==> src/rtl/i2c_arb_pkg.sv <==
// Shared types for the I2C master arbiter: FSM states and pointer sizing.
package i2c_arb_pkg;

  typedef enum logic [2:0] {
    IDLE,
    LAUNCH,
    WAIT_BUSY,
    WAIT_DONE,
    COMPLETE
  } arb_state_t;

  function automatic int ptr_width(input int n);
    return (n < 2) ? 1 : $clog2(n);
  endfunction

endpackage

==> src/rtl/i2c_master_arbiter_if.sv <==
// Command/response bundle between the arbiter (master modport) and the
// single I2C master controller (slave modport).
interface i2c_master_arbiter_if #(
  parameter int ADDR_WIDTH = 7,
  parameter int DATA_WIDTH = 8
);
  logic [ADDR_WIDTH-1:0] m_address;
  logic                  m_rw;
  logic [DATA_WIDTH-1:0] m_data_in;
  logic                  m_enable;
  logic [DATA_WIDTH-1:0] m_data_out;
  logic                  m_ready;

  modport master (
    output m_address, m_rw, m_data_in, m_enable,
    input  m_data_out, m_ready
  );

  modport slave (
    input  m_address, m_rw, m_data_in, m_enable,
    output m_data_out, m_ready
  );
endinterface

==> src/rtl/i2c_rr_picker.sv <==
// Combinational round-robin picker: first set req bit after ptr, wrapping.
module i2c_rr_picker #(
  parameter int N  = 4,
  parameter int PW = 2
) (
  input  logic [N-1:0]  req,
  input  logic [PW-1:0] ptr,
  output logic [N-1:0]  win,
  output logic [PW-1:0] idx
);
  int            j;
  logic [PW-1:0] js;

  // Scan farthest-first so the nearest set bit overwrites last.
  always_comb begin
    win = '0;
    idx = '0;
    j   = 0;
    js  = '0;
    for (int i = N; i >= 1; i--) begin
      j  = (int'(ptr) + i) % N;
      js = PW'(j);
      if (req[js]) begin
        win     = '0;
        win[js] = 1'b1;
        idx     = js;
      end
    end
  end
endmodule

==> src/rtl/i2c_master_arbiter.sv <==
// Round-robin share of one I2C master among NUM_REQ clients.
// Optional per-transaction abort: define I2C_MASTER_ARBITER_TIMEOUT_EN.
module i2c_master_arbiter #(
  parameter int NUM_REQ        = 4,
  parameter int ADDR_WIDTH     = 7,
  parameter int DATA_WIDTH     = 8,
  parameter int TIMEOUT_CYCLES = 4096
) (
  input  logic                          clk,
  input  logic                          rst,
  input  logic [NUM_REQ-1:0]            req,
  input  logic [NUM_REQ*ADDR_WIDTH-1:0] req_addr,
  input  logic [NUM_REQ-1:0]            req_rw,
  input  logic [NUM_REQ*DATA_WIDTH-1:0] req_wdata,
  output logic [NUM_REQ-1:0]            grant,
  output logic [NUM_REQ-1:0]            done,
  output logic                          err,
  output logic [DATA_WIDTH-1:0]         rdata,
  output logic                          busy,
  i2c_master_arbiter_if.master          m
);
  import i2c_arb_pkg::*;

  localparam int PW = ptr_width(NUM_REQ);

  arb_state_t            state, state_n;
  logic [PW-1:0]         rr_ptr, ptr_n, win_idx;
  logic [NUM_REQ-1:0]    win, grant_n, done_n;
  logic [ADDR_WIDTH-1:0] addr_q, addr_n;
  logic [DATA_WIDTH-1:0] wd_q, wd_n, rdata_n;
  logic                  rw_q, rw_n;
  logic                  en_q, en_n;
  logic                  err_n, rdy_q, to_hit;

  i2c_rr_picker #(.N(NUM_REQ), .PW(PW)) u_pick (
    .req (req),
    .ptr (rr_ptr),
    .win (win),
    .idx (win_idx)
  );

`ifdef I2C_MASTER_ARBITER_TIMEOUT_EN
  localparam int TW = (TIMEOUT_CYCLES < 2) ? 1 : $clog2(TIMEOUT_CYCLES);
  logic [TW-1:0] tcnt;

  always_ff @(posedge clk or posedge rst) begin
    if (rst) tcnt <= '0;
    else if (state == LAUNCH) tcnt <= '0;
    else if (state inside {WAIT_BUSY, WAIT_DONE}) tcnt <= tcnt + 1'b1;
  end

  assign to_hit = (state inside {WAIT_BUSY, WAIT_DONE}) &&
                  (tcnt == TW'(TIMEOUT_CYCLES - 1));
`else
  localparam int unused_timeout = TIMEOUT_CYCLES;
  assign to_hit = 1'b0;
`endif

  always_comb begin
    state_n = state;
    ptr_n   = rr_ptr;
    grant_n = grant;
    done_n  = '0;
    addr_n  = addr_q;
    rw_n    = rw_q;
    wd_n    = wd_q;
    en_n    = en_q;
    err_n   = err;
    rdata_n = rdata;
    unique case (state)
      IDLE: begin
        if ((|req) && rdy_q) begin
          grant_n = win;
          addr_n  = req_addr[win_idx*ADDR_WIDTH +: ADDR_WIDTH];
          rw_n    = req_rw[win_idx];
          wd_n    = req_wdata[win_idx*DATA_WIDTH +: DATA_WIDTH];
          ptr_n   = win_idx;
          state_n = LAUNCH;
        end
      end
      LAUNCH: begin
        en_n    = 1'b1;
        state_n = WAIT_BUSY;
      end
      WAIT_BUSY: begin
        if (to_hit) begin
          en_n    = 1'b0;
          err_n   = 1'b1;
          done_n  = grant;
          state_n = COMPLETE;
        end else if (!rdy_q) begin
          en_n    = 1'b0;
          state_n = WAIT_DONE;
        end
      end
      WAIT_DONE: begin
        if (to_hit) begin
          en_n    = 1'b0;
          err_n   = 1'b1;
          done_n  = grant;
          state_n = COMPLETE;
        end else if (rdy_q) begin
          if (rw_q) rdata_n = m.m_data_out;
          err_n   = 1'b0;
          done_n  = grant;
          state_n = COMPLETE;
        end
      end
      COMPLETE: begin
        grant_n = '0;
        state_n = IDLE;
      end
      default: state_n = IDLE;
    endcase
  end

  // Pointer resets to the last client so client 0 wins first.
  always_ff @(posedge clk or posedge rst) begin
    if (rst) begin
      state  <= IDLE;
      rr_ptr <= PW'(NUM_REQ - 1);
      grant  <= '0;
      done   <= '0;
      addr_q <= '0;
      rw_q   <= 1'b0;
      wd_q   <= '0;
      en_q   <= 1'b0;
      err    <= 1'b0;
      rdata  <= '0;
      rdy_q  <= 1'b1;
    end else begin
      state  <= state_n;
      rr_ptr <= ptr_n;
      grant  <= grant_n;
      done   <= done_n;
      addr_q <= addr_n;
      rw_q   <= rw_n;
      wd_q   <= wd_n;
      en_q   <= en_n;
      err    <= err_n;
      rdata  <= rdata_n;
      rdy_q  <= m.m_ready;
    end
  end

  assign busy        = (state != IDLE);
  assign m.m_address = addr_q;
  assign m.m_rw      = rw_q;
  assign m.m_data_in = wd_q;
  assign m.m_enable  = en_q;
endmodule

==> src/flat_wrapper.sv <==
// flat-port wrapper written by rule: the top's interface ports become plain ports
module i2c_master_arbiter_flat import i2c_arb_pkg::*;
#(
  parameter int NUM_REQ        = 4,
  parameter int ADDR_WIDTH     = 7,
  parameter int DATA_WIDTH     = 8,
  parameter int TIMEOUT_CYCLES = 4096
)
  (clk, rst, req, req_addr, req_rw, req_wdata, grant, done, err, rdata, busy, m_m_address, m_m_rw, m_m_data_in, m_m_enable, m_m_data_out, m_m_ready);
  i2c_master_arbiter_if #(.ADDR_WIDTH(ADDR_WIDTH), .DATA_WIDTH(DATA_WIDTH)) m_i ();
  input  logic clk;
  input  logic rst;
  input  logic [NUM_REQ-1:0] req;
  input  logic [NUM_REQ*ADDR_WIDTH-1:0] req_addr;
  input  logic [NUM_REQ-1:0] req_rw;
  input  logic [NUM_REQ*DATA_WIDTH-1:0] req_wdata;
  output logic [NUM_REQ-1:0] grant;
  output logic [NUM_REQ-1:0] done;
  output logic err;
  output logic [DATA_WIDTH-1:0] rdata;
  output logic busy;
  output wire logic [$bits(m_i.m_address)-1:0] m_m_address;
  output wire logic [$bits(m_i.m_rw)-1:0] m_m_rw;
  output wire logic [$bits(m_i.m_data_in)-1:0] m_m_data_in;
  output wire logic [$bits(m_i.m_enable)-1:0] m_m_enable;
  input wire logic [$bits(m_i.m_data_out)-1:0] m_m_data_out;
  input wire logic [$bits(m_i.m_ready)-1:0] m_m_ready;
  assign m_m_address = m_i.m_address;
  assign m_m_rw = m_i.m_rw;
  assign m_m_data_in = m_i.m_data_in;
  assign m_m_enable = m_i.m_enable;
  assign m_i.m_data_out = m_m_data_out;
  assign m_i.m_ready = m_m_ready;
  i2c_master_arbiter #(.NUM_REQ(NUM_REQ), .ADDR_WIDTH(ADDR_WIDTH), .DATA_WIDTH(DATA_WIDTH), .TIMEOUT_CYCLES(TIMEOUT_CYCLES)) u_core (.clk(clk), .rst(rst), .req(req), .req_addr(req_addr), .req_rw(req_rw), .req_wdata(req_wdata), .grant(grant), .done(done), .err(err), .rdata(rdata), .busy(busy), .m(m_i));
endmodule
==> config.mk <==
export PLATFORM = ihp-sg13g2
export DESIGN_NAME = i2c_master_arbiter_flat
export DESIGN_NICKNAME = d
export VERILOG_FILES = /design/src/rtl/i2c_arb_pkg.sv /design/src/rtl/i2c_master_arbiter_if.sv /design/src/rtl/i2c_rr_picker.sv /design/src/rtl/i2c_master_arbiter.sv /design/src/flat_wrapper.sv
export SDC_FILE = /design/constraint.sdc
export NUM_CORES = 1
export LEC_CHECK = 0
export ABC_AREA = 1
export BUFFER_PORTS_ARGS = -buffer_cell sg13g2_buf_1
export CELL_PAD_IN_SITES_DETAIL_PLACEMENT = 0
export CELL_PAD_IN_SITES_GLOBAL_PLACEMENT = 2
export CORE_MARGIN = 35
export CORE_UTILIZATION = 31
export CTS_CLUSTER_DIAMETER = 80
export DETAILED_ROUTE_END_ITERATION = 8
export PLACE_DENSITY_LB_ADDON = 0.1
export SLEW_MARGIN = 20
export SYNTH_ARGS = -nofsm -noshare
export SYNTH_HDL_FRONTEND = slang
export SYNTH_HIERARCHICAL = 1
export SYNTH_SLANG_ARGS = --single-unit
==> constraint.sdc <==
create_clock -name clk -period 2.42 [get_ports clk]
set_clock_uncertainty 0.2 [all_clocks]
set_input_delay 0.121 -clock clk [delete_from_list [all_inputs] [get_ports clk]]
set_output_delay 0.121 -clock clk [all_outputs]
set_load 0.05 [all_outputs]
### Yosys cells after proc, flatten, opt, wreduce, memory -nomap -nowiden

Cells that the tools add are included.
Widths: inputs -> output; s select.

* bits in registers: 39
* ROM bits: 0
* memories kept: 0
* latch bits: 0
* logic and storage cells: 84
* memory bits (writable): 0

* $lt $le $gt $ge: 9
* eq/ne operators: 7
* divide/modulo/power cells: 0
* reduce and logical (&&, ||, !) cells: 15
* shift operators: 2
* multipliers: 1
* bitwise gates (word level): 0
* add/sub/neg operators: 4
* multiplexer cells: 36

Operators with widths (count)
* $shiftx 32x6->8: 1
* $mux 4: 7
* $shiftx 28x6->7: 1
* $lt 2x3->1 const B: 5
* $pmux 3 s4: 1
* $bmux 1 s2: 5
* $mux 1: 10
* $mux 3: 3
* $demux 1 s2: 4
* $ge 2x1->1 const B: 4
* $mux 2: 4
* $pmux 4 s2: 1
* $eq 3x2->1 const B: 2
* $reduce_and 2->1: 3
* $reduce_and 3->1: 2
* $logic_and 1x1->1: 5
* $mul 2x3->5 const B: 1
* $add 2x1->2 const B: 2
* $add 2x2->2 const B: 2
* $ne 2x1->1 const B: 2
* $reduce_bool 2->1: 2
* $reduce_or 4->1: 1
* $eq 3x1->1 const B: 1
* $eq 3x3->1 const B: 1
* other kinds (4): 4

### Depth between registers and ports, before layout

Gate-level depths: netlist of the first run.

* word-level depth: 11
* mapped depth: 17

### By module

The synthesis of the first run kept the hierarchy.

Modules (own cells, without submodules)
* i2c_master_arbiter: cells each 296, area an instance 4033.4 um2, instances 1
* i2c_rr_picker: cells each 64, area an instance 547.9 um2, instances 1

### Worst setup path after synthesis of the first run

Ideal clock, no wire load.

* path kind: register -> register
* start: register u_core.rr_ptr[0]
* end: register u_core.rw_q, in the netlist u_core/m.m_rw
* setup time: 0.117 ns
* stages on the path, launching flop included: 15
* required time: 2.103 ns
* path buffers: 3
* arrival: 1.320 ns
* slack: 0.783 ns
* cell sequence: dfrbpq_1 inv_1 buf_8 nand2_1 nand2_2 inv_1 o21ai_1 a21oi_1 o21ai_1 buf_2 buf_1 o21ai_1 o21ai_1 nand2_1 nand2_2

* longest elaborated chain between the ends: 9

RTL lines
* start, declared: line i2c_master_arbiter.sv:27 `logic [PW-1:0] rr_ptr, ptr_n, win_idx;`
* start signal, assigned: line i2c_master_arbiter.sv:121 `rr_ptr <= PW'(NUM_REQ - 1);`
* start signal, assigned: line i2c_master_arbiter.sv:133 `rr_ptr <= ptr_n;`
* $add 2x1->2: line i2c_rr_picker.sv:21 `j = (int'(ptr) + i) % N;`
* $bmux 1 s2: line i2c_rr_picker.sv:23 `if (req[js]) begin`
* $mux 1 (implied by the code): line i2c_rr_picker.sv:23
* $mux 2 (3 in series): line i2c_rr_picker.sv:23
* $mux 2 (*): line i2c_rr_picker.sv:23
* via u_core.win_idx[0]: line i2c_master_arbiter.sv:27
* $bmux 1 s2 (*): line i2c_master_arbiter.sv:75 `rw_n = req_rw[win_idx];`
* $mux 1 (implied by the code) (*): line i2c_master_arbiter.sv:75
* end signal, assigned: line i2c_master_arbiter.sv:137 `rw_q <= rw_n;`
* end, declared: line i2c_master_arbiter.sv:31 `logic rw_q, rw_n;`

The timed path passes the listed nets; every way through them passes the cells marked *. The select of a mux whose other input is x is not followed.
A chain may end at the register's enable or synchronous reset.

### Worst setup path after layout of the first run

* start: register u_core.rr_ptr[0]
* end: register u_core.addr_q[3], in the netlist u_core/m.m_address[3]

* longest elaborated chain between the ends: 9

RTL lines
* $add 2x1->2: line i2c_rr_picker.sv:21
* $bmux 1 s2: line i2c_rr_picker.sv:23
* $mux 1 (implied by the code): line i2c_rr_picker.sv:23
* $mux 2 (3 in series): line i2c_rr_picker.sv:23
* $mux 2 (*): line i2c_rr_picker.sv:23
* via u_core.win_idx[0]: line i2c_master_arbiter.sv:27
* $mul 2x3->5 (*): line i2c_master_arbiter.sv:74 `addr_n = req_addr[win_idx*ADDR_WIDTH +: ADDR_WIDTH];`
* $shiftx 28x6->7 (*): line i2c_master_arbiter.sv:74
* end signal, assigned: line i2c_master_arbiter.sv:136 `addr_q <= addr_n;`
* end, declared: line i2c_master_arbiter.sv:29 `logic [ADDR_WIDTH-1:0] addr_q, addr_n;`

Marks and branches as above.

==> flow_summary.toml, run 1 <==
[routing]
drtAntennaViolNets = 0
first_pass_iters = 4
wl_mm = 13.8
drc = 0
drt-vias-per-instance = 5.06
vias = 2626
wl_per_cell_um = 26.5
drtIter0Drc = 82

[place]
hpwl_mm = 11.7
placed_area_um2 = 5420
dp.cells = 484
port_buffers = 112
place_congestion = 0.545
dp_slack_ns = 0.186

[cts]
cts.path.max_buffers = 2
htree_levels = 3
clkLatencyLatePin_ns = 0.22
cts_tree = "done"
path_clk_slew_ns = 0.04
cts_buffers = 9
cts_root_buffer = "buf_4"
cts_sinks = 39
post-cts-setup-buffers = 0

[sta]
hold_viol_final = 0
finalSetupViolCount = 0
rsz0062_at_grt = "false"
finalMaxSlewViolations = 0
fmax_mhz = 451
max_slew_margin_pct = 90.1
fin_crit_sh_pct = 91.7
fin_ws_ns = 0.200
worst_slew_pin_slew_ns = 0.249
setup_tns_ns = 0
drv_fanout = 0
post-route-min-period_ns = 2.22

[global_routing]
grt_max_degree = 9
grt_usage_pct = 5.11
grt-ovfl-total = 0
antenna_found_initial = 0
grt_pass1_wl_mm = 20.5
grt_pass1_vias = 2834

[die]
start_util_pct = 32.2
pin_count = 114
die_w_um = 192
die_h_um = 192
core_um2 = 14200
core.rowCount = 31
taps = 0
dieArea_um2 = 36700

[synthesis]
netlist_area_um2 = 4580
ys_seq_area_share_pct = 41.7
synth_fp_nets = 439
synth_flop_cell = "dfrbpq_1"
yosys_warnings = 5
synthTopCellsByCount = "nand2_1 (94), o21ai_1 (46), dfrbpq_1 (39)"
ys_types = 22
synth.avg_cell_area_um2 = 12.7
netlist_instances = 360
netlist_top_cells_area = "dfrbpq_1 (42%), nand2_1 (15%), o21ai_1 (9.1%)"
netlist.top_cell.by_area = "dfrbpq_1"
yosysMostFrequentCell = "nand2_1"
synth-seq-cells = 39
synth_top_area_share_pct = 41.7

[critical_path]
rrSetupSlack_ns = 0.20
critical_path.endpoint_type = "flop"
criticalPathCategory = "reg -> reg"
crit_fanout = 8
cp.arrival_ns = 2.13
cp_num_buf_inv = 6
cpLargestDelayFamily = "buffers and inverters"
worst_path_max_delay_cell = "o21ai_1"
max_stage_delay_ns = 0.19
worstSetupStartpointType = "flop"
crit_top_cell = "o21ai_1"
cp.required_ns = 2.33
path_cells = "inv_1 -> buf_2 -> nand2_1 -> nand2_2 -> inv_1 -> o21ai_1 -> a21oi_1 -> o21ai_1 -> buf_1 -> buf_2 -> buf_1 -> o21ai_1 -> o21ai_1 -> nand2_1 -> nand2_2"

[power_and_ir_drop]
power.leakage_nw = 538
powerDensity_nw_per_um2 = 622
peakVddDrop_mv = 7.20

[final_layout]
diodes = 0
drive_gt1_share_pct = 10.4
area_growth_pct = 30.2
fin_nets = 599
stdcell_area_um2 = 5960
layout.cells.non_filler = 519
final_util_pct = 41.9

[outcome]
outcome = "finished, final reports clean"

[run]
drv_cap = 0

[min_path]
hold_class = "in -> reg"
-- area by class of cell --
cell class                      instances  area, µm²
Inverter                               44        254
Multi-Input combinational cell        259       2210
Sequential cell                        39       1910
Timing Repair Buffer                  166       1450
Clock inverter                          1       5.44
Fill cell                             956       8270
Tie cell                                1       7.26
Clock buffer                            9        131
-- repair_timing --
action | in CTS | in global routing
gates resized for setup | 0 | 1
endpoints found under the setup margin | 0 | 5
endpoints found under the hold margin | 22 | 0
hold buffers | 25 | 0
-- placed cells by master (no fill, tap or decap) --
| cell | synthesis | routed |
|---|---|---|
| nor2b_1 | 6 | 6 |
| nand2b_1 | 18 | 18 |
| nor2_2 | 4 | 4 |
| nand3_1 | 6 | 6 |
| inv_4 | 1 | 1 |
| a21o_1 | 2 | 2 |
| inv_1 | 38 | 39 |
| nor3_1 | 2 | 2 |
| buf_4 | 1 | 10 |
| buf_2 | 2 | 4 |
| nor2_1 | 25 | 25 |
| o21ai_1 | 46 | 46 |
| nand4_1 | 1 | 1 |
| tielo | 1 | 1 |
| nand2_2 | 29 | 29 |
| nand2_1 | 94 | 94 |
| dlygate4sd3_1 | 0 | 25 |
| inv_2 | 5 | 5 |
| dfrbpq_1 | 39 | 39 |
| a21oi_1 | 25 | 25 |
| nor3_2 | 1 | 1 |
| buf_1 | 10 | 136 |
-- registers in the layout (all words and copies together), names as in the netlist --
name	cells
u_core/rdata	8
u_core/rr_ptr	2
u_core/m.m_data_in	8
u_core/m.m_enable	1
u_core/done	4
u_core/m.m_rw	1
u_core/grant	4
u_core/state	3
u_core/rdy_q	1
u_core/m.m_address	7
-- per-layer routing --
layer | routed length (µm) | global-route usage [%] | vias to the layer above
Metal5 | 0 | 0 | -
Metal4 | 40 | 0 | 0
Metal3 | 5900 | 7.73 | 10
Metal1 | - | - | 1469
Metal2 | 7820 | 13.3 | 1147
-- stage by stage --
stage,hold WS [ns],total power [mW]
finish,0.00586,3.71
global route,0.0132,4.04
CTS,0.000813,3.76
detailed placement,0.0302,3.45
global placement,0.0279,3.45
floorplan,-0.0282,2.92
-- final timing paths --
kind                                  start               endpoint  cells after the start
max                        u_core/rr_ptr[0]  u_core/m.m_address[3]                     15
min                           req_wdata[26]  u_core/m.m_data_in[2]                      5
max reg2reg                u_core/rr_ptr[0]  u_core/m.m_address[3]                     15
min reg2reg                 u_core/grant[2]         u_core/done[2]                      1
max in group asynchronous               rst  u_core/m.m_data_in[2]                      6
min in group asynchronous               rst  u_core/m.m_address[5]                      3
-- cells by family (layout without fill, tap and decap cells) --
logic type      after synthesis  count (layout)  synth area share (%)
compound gates               73              73                  14.6
buf+inv                      61             220                  9.90
flops                        39              39                  41.7
other cells                   1               1                 0.158
simple gates                186             186                  33.6
-- report_power, final --
group | internal [mW] | switching [mW]
sequential | 1.24 | 0.0960
combinational | 0.653 | 1.44
clock | 0.137 | 0.144
-- worst min-delay path, stage by stage --
cell and delay (ns):
buf_1 0.06, nor2_1 0.06, o21ai_1 0.08, nand2_1 0.04
nand2_1 0.04
Power figures use the tool's default switching activity.
==> inputs of run 2 (changes only) <==
==> constraint.sdc (replaced) <==
create_clock -name clk -period 2.42 [get_ports clk]
set_clock_uncertainty 0.2 [all_clocks]
set_input_delay 0.363 -clock clk [delete_from_list [all_inputs] [get_ports clk]]
set_output_delay 0.363 -clock clk [all_outputs]
set_load 0.05 [all_outputs]
==> run 2 against run 1 <==
Against the previous run:
- non-clock buffer count decreased by 23
- clock-buffer cell count did not move
- utilization is 2.8 points lower
- global-route usage down 0.14 points
- worst setup slack better by 0.059 ns
- clock power hardly changed
- die area did not move
- critical path depth unchanged
- wire length down 3.4%
- critical endpoint is now u_core/m.m_data_in[4]
- highest routed layer unchanged
==> flow_summary.toml, run 2 (synthesis gave the netlist of run 1 again) <==
[final_layout]
fill_cells = 1010
multi_input_area_um2 = 2210
seqCellArea_um2 = 1910
layout_common_cells = "buf_1 (139), nand2_1 (94), o21ai_1 (46)"
drive_gt1_share_pct = 10.7
layout.cells.non_filler = 496
diodes = 0
final_common_cell = "buf_1"
fin_nets = 576
area_growth_pct = 21.5
final_util_pct = 39.1

[outcome]
outcome = "finished, final reports clean"

[critical_path]
crit_fanout = 8
criticalPathCategory = "reg -> reg"
worstSetupStartpointType = "flop"
cp.arrival_ns = 2.07
critical_path.endpoint_type = "flop"
cp.required_ns = 2.33

[global_routing]
antenna_found_initial = 0
grt_pass1_vias = 2711
grt-ovfl-total = 0
grt_usage_pct = 4.97
grt_pass1_wl_mm = 19.7
grt_max_degree = 9

[sta]
setup_tns_ns = 0
fin_crit_sh_pct = 89.3
worst_slew_pin_slew_ns = 0.256
drv_fanout = 0
max_slew_margin_pct = 89.8
finalSetupViolCount = 0
post-route-min-period_ns = 2.16
fmax_mhz = 463
finalMaxSlewViolations = 0
rsz0062_at_grt = "false"
hold_viol_final = 0

[power_and_ir_drop]
pwr-share-seq_pct = 36.2
power.total_mw = 3.70
clkPwrFrac_pct = 7.6
p_switching_mw = 1.68
powerDensity_nw_per_um2 = 664
swShare_pct = 45.5
peakVddDrop_mv = 8.17
internal-power_mw = 2.01
power_frac_comb_pct = 56.2
power.leakage_nw = 544

[cts]
cts_sinks = 39
cts_root_buffer = "buf_4"
cts_buffers = 9
postCtsHoldBufs = 0
cts_tree = "done"
clkLatencyLatePin_ns = 0.22
cts.path.max_buffers = 2
path_clk_slew_ns = 0.04
cts_resized = 0
post-cts-setup-buffers = 0
htree_levels = 3

[routing]
drt-vias-per-instance = 5.05
drc = 0
drtAntennaViolNets = 0
wl_per_cell_um = 26.8
wl_mm = 13.3
drtIter0Drc = 95
vias = 2507
first_pass_iters = 4

[place]
dp.cells = 486
port_buffers = 112
place_congestion = 0.536
hpwl_mm = 11.7

[die]
start_util_pct = 32.2
taps = 0
core.rowCount = 31
die_h_um = 192
die_w_um = 192
dieArea_um2 = 36700
core_um2 = 14200
pin_count = 114

[run]
drv_cap = 0

[min_path]
hold_class = "in -> reg"
==> run 2: power groups by stage <==
stage / sequential [mW] / clock [mW] / combinational [mW]
detailed placement: 1.35 / 0 / 2.12
global placement: 1.35 / 0 / 2.12
global route: 1.36 / 0.317 / 2.34
floorplan: 1.70 / 0 / 1.22
finish: 1.34 / 0.282 / 2.08
CTS: 1.34 / 0.294 / 2.13
==> run 2: area by class of cell <==
type / count / area share, %
Clock buffer: 9 / 2.35
Multi-Input combinational cell: 259 / 39.7
Clock inverter: 1 / 0.0978
Sequential cell: 39 / 34.3
Timing Repair Buffer: 143 / 18.9
Tie cell: 1 / 0.130
Inverter: 44 / 4.56
==> run 2: path summary, 6_finish.rpt <==
path	cells after the start	to	slack (ns)	start
worst max-delay path	15	u_core/m.m_data_in[4]	0.26	u_core/rr_ptr[0]
worst min-delay path	2	u_core/rdy_q	0.04	m_m_ready
worst max register to register	15	u_core/m.m_data_in[4]	0.26	u_core/rr_ptr[0]
worst min register to register	1	u_core/done[3]	0.09	u_core/grant[3]
max in group asynchronous	4	u_core/done[0]	1.21	rst
min in group asynchronous	2	u_core/m.m_address[2]	0.27	rst
==> run 2: critical path, cell delays in order (launching register included) <==
cell      delay, ns
dfrbpq_1       0.17
inv_1          0.12
buf_2          0.15
nand2_1        0.07
nand2_2        0.06
inv_1          0.04
o21ai_1        0.17
a21oi_1        0.09
o21ai_1        0.17
buf_2          0.18
buf_1          0.13
buf_1          0.18
o21ai_1        0.10
o21ai_1        0.12
nand2_1        0.07
nand2_1        0.03
==> run 2: through the flow <==
step                      cell area [µm²]  hold WS [ns]  setup slack [ns]
after detailed placement             5430        0.0796             0.179
after CTS                            5570        0.0246             0.250
after global routing                 5570        0.0111            0.0503
final                                5570        0.0387             0.259
after global placement               5430        0.0760             0.252
after floorplan                      4580        0.0814             0.771
==> run 2: routing by layer <==
metal   part of all wire (%)  vias up  wire [µm]  GRT usage (%)
Metal1                     -     1421          -              -
Metal2                    55     1063       7250           12.6
Metal3                    44       23       5820           7.80
Metal4                   1.7        0        231              0
Metal5                     0        -          0              0
==> inputs of run 3 (changes only) <==
--- a/config.mk
+++ b/config.mk
@@ -10,7 +10,8 @@
 export CELL_PAD_IN_SITES_DETAIL_PLACEMENT = 0
 export CELL_PAD_IN_SITES_GLOBAL_PLACEMENT = 2
 export CORE_MARGIN = 35
-export CORE_UTILIZATION = 31
+export CORE_UTILIZATION = 32
+export CTS_BUF_LIST = sg13g2_buf_4
 export CTS_CLUSTER_DIAMETER = 80
 export DETAILED_ROUTE_END_ITERATION = 8
 export PLACE_DENSITY_LB_ADDON = 0.1
==> run 3 against run 2 <==
Against the previous run:
- wire length shrank 1.3%
- sequential power hardly changed
- final cell count shrank 0.20%
- utilization is 1.9 points higher
- non-clock buffer count fell by 1
- worst setup slack improved by 0.085 ns
- clock-buffer cell count is the same
- critical path depth fell by 1
- first-iteration DRC count stayed put
- global-route usage about the same
- via count up 0.40%
- total power is 0.35% lower
- largest cell class unchanged
==> flow_summary.toml, run 3 (synthesis gave the netlist of run 1 again) <==
[outcome]
outcome = "finished, final reports clean"

[routing]
wl_metal2_mm = 7.23
drtAntennaViolNets = 0
wl_mm = 13.1
first_pass_iters = 4
wl_per_cell_um = 26.5
vias = 2517
drc = 0
wl_metal3_mm = 5.88
wl_metal4_um = 14
drtIter0Drc = 95
drt-vias-per-instance = 5.08

[cts]
postCtsHoldBufs = 0
clkLatencyLatePin_ns = 0.22
cts_root_buffer = "buf_4"
cts_buffers = 9
cts_sinks = 39
cts.path.max_buffers = 2
post-cts-setup-buffers = 0
cts_tree = "done"
htree_levels = 3
cts_resized = 0
path_clk_slew_ns = 0.04

[power_and_ir_drop]
power.total_mw = 3.69
p_switching_mw = 1.68
clkPwrFrac_pct = 7.7
power.leakage_nw = 510
powerDensity_nw_per_um2 = 663
power_frac_comb_pct = 56.1
swShare_pct = 45.6
pwr-share-seq_pct = 36.2
peakVddDrop_mv = 9.08
internal-power_mw = 2.00

[sta]
fin_crit_sh_pct = 85.8
fin_ws_ns = 0.344
hold_viol_final = 0
rsz0062_at_grt = "false"
worst_slew_pin_slew_ns = 0.262
drv_fanout = 0
setup_tns_ns = 0
post-route-min-period_ns = 2.08
finalSetupViolCount = 0
max_slew_margin_pct = 89.6
fmax_mhz = 482
finalMaxSlewViolations = 0

[final_layout]
final_util_pct = 41.0
drive_gt1_share_pct = 10.1
layout_common_cells = "buf_1 (141), nand2_1 (94), o21ai_1 (46)"
stdcell_area_um2 = 5560
area_growth_pct = 21.3
diodes = 0
fin_nets = 575
final_common_cell = "buf_1"
fill_cells = 932

[place]
placed_area_um2 = 5420
hpwl_mm = 11.3
dp_slack_ns = 0.282
port_buffers = 112
place_congestion = 0.531

[die]
die_w_um = 190
die_h_um = 190
pin_count = 114
core.rowCount = 30
taps = 0
dieArea_um2 = 36000
core_um2 = 13600
start_util_pct = 33.8

[critical_path]
criticalPathCategory = "reg -> reg"
cp.required_ns = 2.32
crit_fanout = 8
rrSetupSlack_ns = 0.34
rr_startpoint = "u_core/rr_ptr[0]"
cp.arrival_ns = 1.98
worst_path_max_delay_cell = "buf_1"
crit_start = "u_core/rr_ptr[0]"
crit_top_cell = "o21ai_1"
critical_path.endpoint = "u_core/m.m_address[0]"
path_cells = "inv_1 -> buf_1 -> nand2_1 -> nand2_2 -> inv_1 -> o21ai_1 -> a21oi_1 -> o21ai_1 -> buf_1 -> buf_1 -> o21ai_1 -> o21ai_1 -> nand2_1 -> nand2_2"
r2r_cells = 14
worstSetupStartpointType = "flop"
critical_path.endpoint_type = "flop"
rr_endpoint = "u_core/m.m_address[0]"
max_stage_delay_ns = 0.20

[min_path]
hold_class = "in -> reg"
hp-start = "m_m_ready"

[run]
drv_cap = 0

[global_routing]
grt-ovfl-total = 0
grt_max_degree = 9
grt_pass1_vias = 2743
grt_usage_pct = 4.95
grt_pass1_wl_mm = 19.6
antenna_found_initial = 0
## run 3: worst min-delay path by stage
stage                        to  slack, ns  cells after the start
3_5_place_dp    u_core/rdata[1]       0.08                      2
6_report           u_core/rdy_q       0.06                      2
3_3_place_gp    u_core/rdata[1]       0.08                      2
5_1_grt            u_core/rdy_q       0.05                      2
4_1_cts            u_core/rdy_q       0.05                      2
2_1_floorplan  u_core/rr_ptr[1]       0.08                      2
## run 3: area by class of cell
class                           count  area [µm²]  area share, %
Clock buffer                        9         131           2.35
Clock inverter                      1        5.44         0.0980
Sequential cell                    39        1910           34.4
Multi-Input combinational cell    259        2210           39.8
Timing Repair Buffer              142        1040           18.7
Tie cell                            1        7.26          0.131
Inverter                           44         254           4.57
## run 3: per-stage QoR
stage | hold slack [ns] | cells
floorplan | 0.0814 | 360
global placement | 0.0767 | 485
detailed placement | 0.0816 | 485
CTS | 0.0523 | 495
global route | 0.0515 | 495
finish | 0.0573 | 495
## run 3: worst max-delay path: cells and delay by family, from the launching register on
kind,cells,cell delay (ns)
buf+inv,5,0.69
compound gates,5,0.63
simple gates,4,0.25
flops,1,0.17
## run 3: per-layer routing
metal   track usage (%)  share of wire (%)
Metal4                0               0.11
Metal2             12.4                 55
Metal5                0                  0
Metal3             7.85                 45
## run 3: power by group through the flow
| stage | logic, mW | registers (mW) | clock network, mW |
|---|---|---|---|
| floorplan | 1.22 | 1.70 | 0 |
| global placement | 2.10 | 1.35 | 0 |
| detailed placement | 2.10 | 1.35 | 0 |
| CTS | 2.11 | 1.34 | 0.294 |
| global route | 2.34 | 1.36 | 0.317 |
| finish | 2.07 | 1.33 | 0.284 |
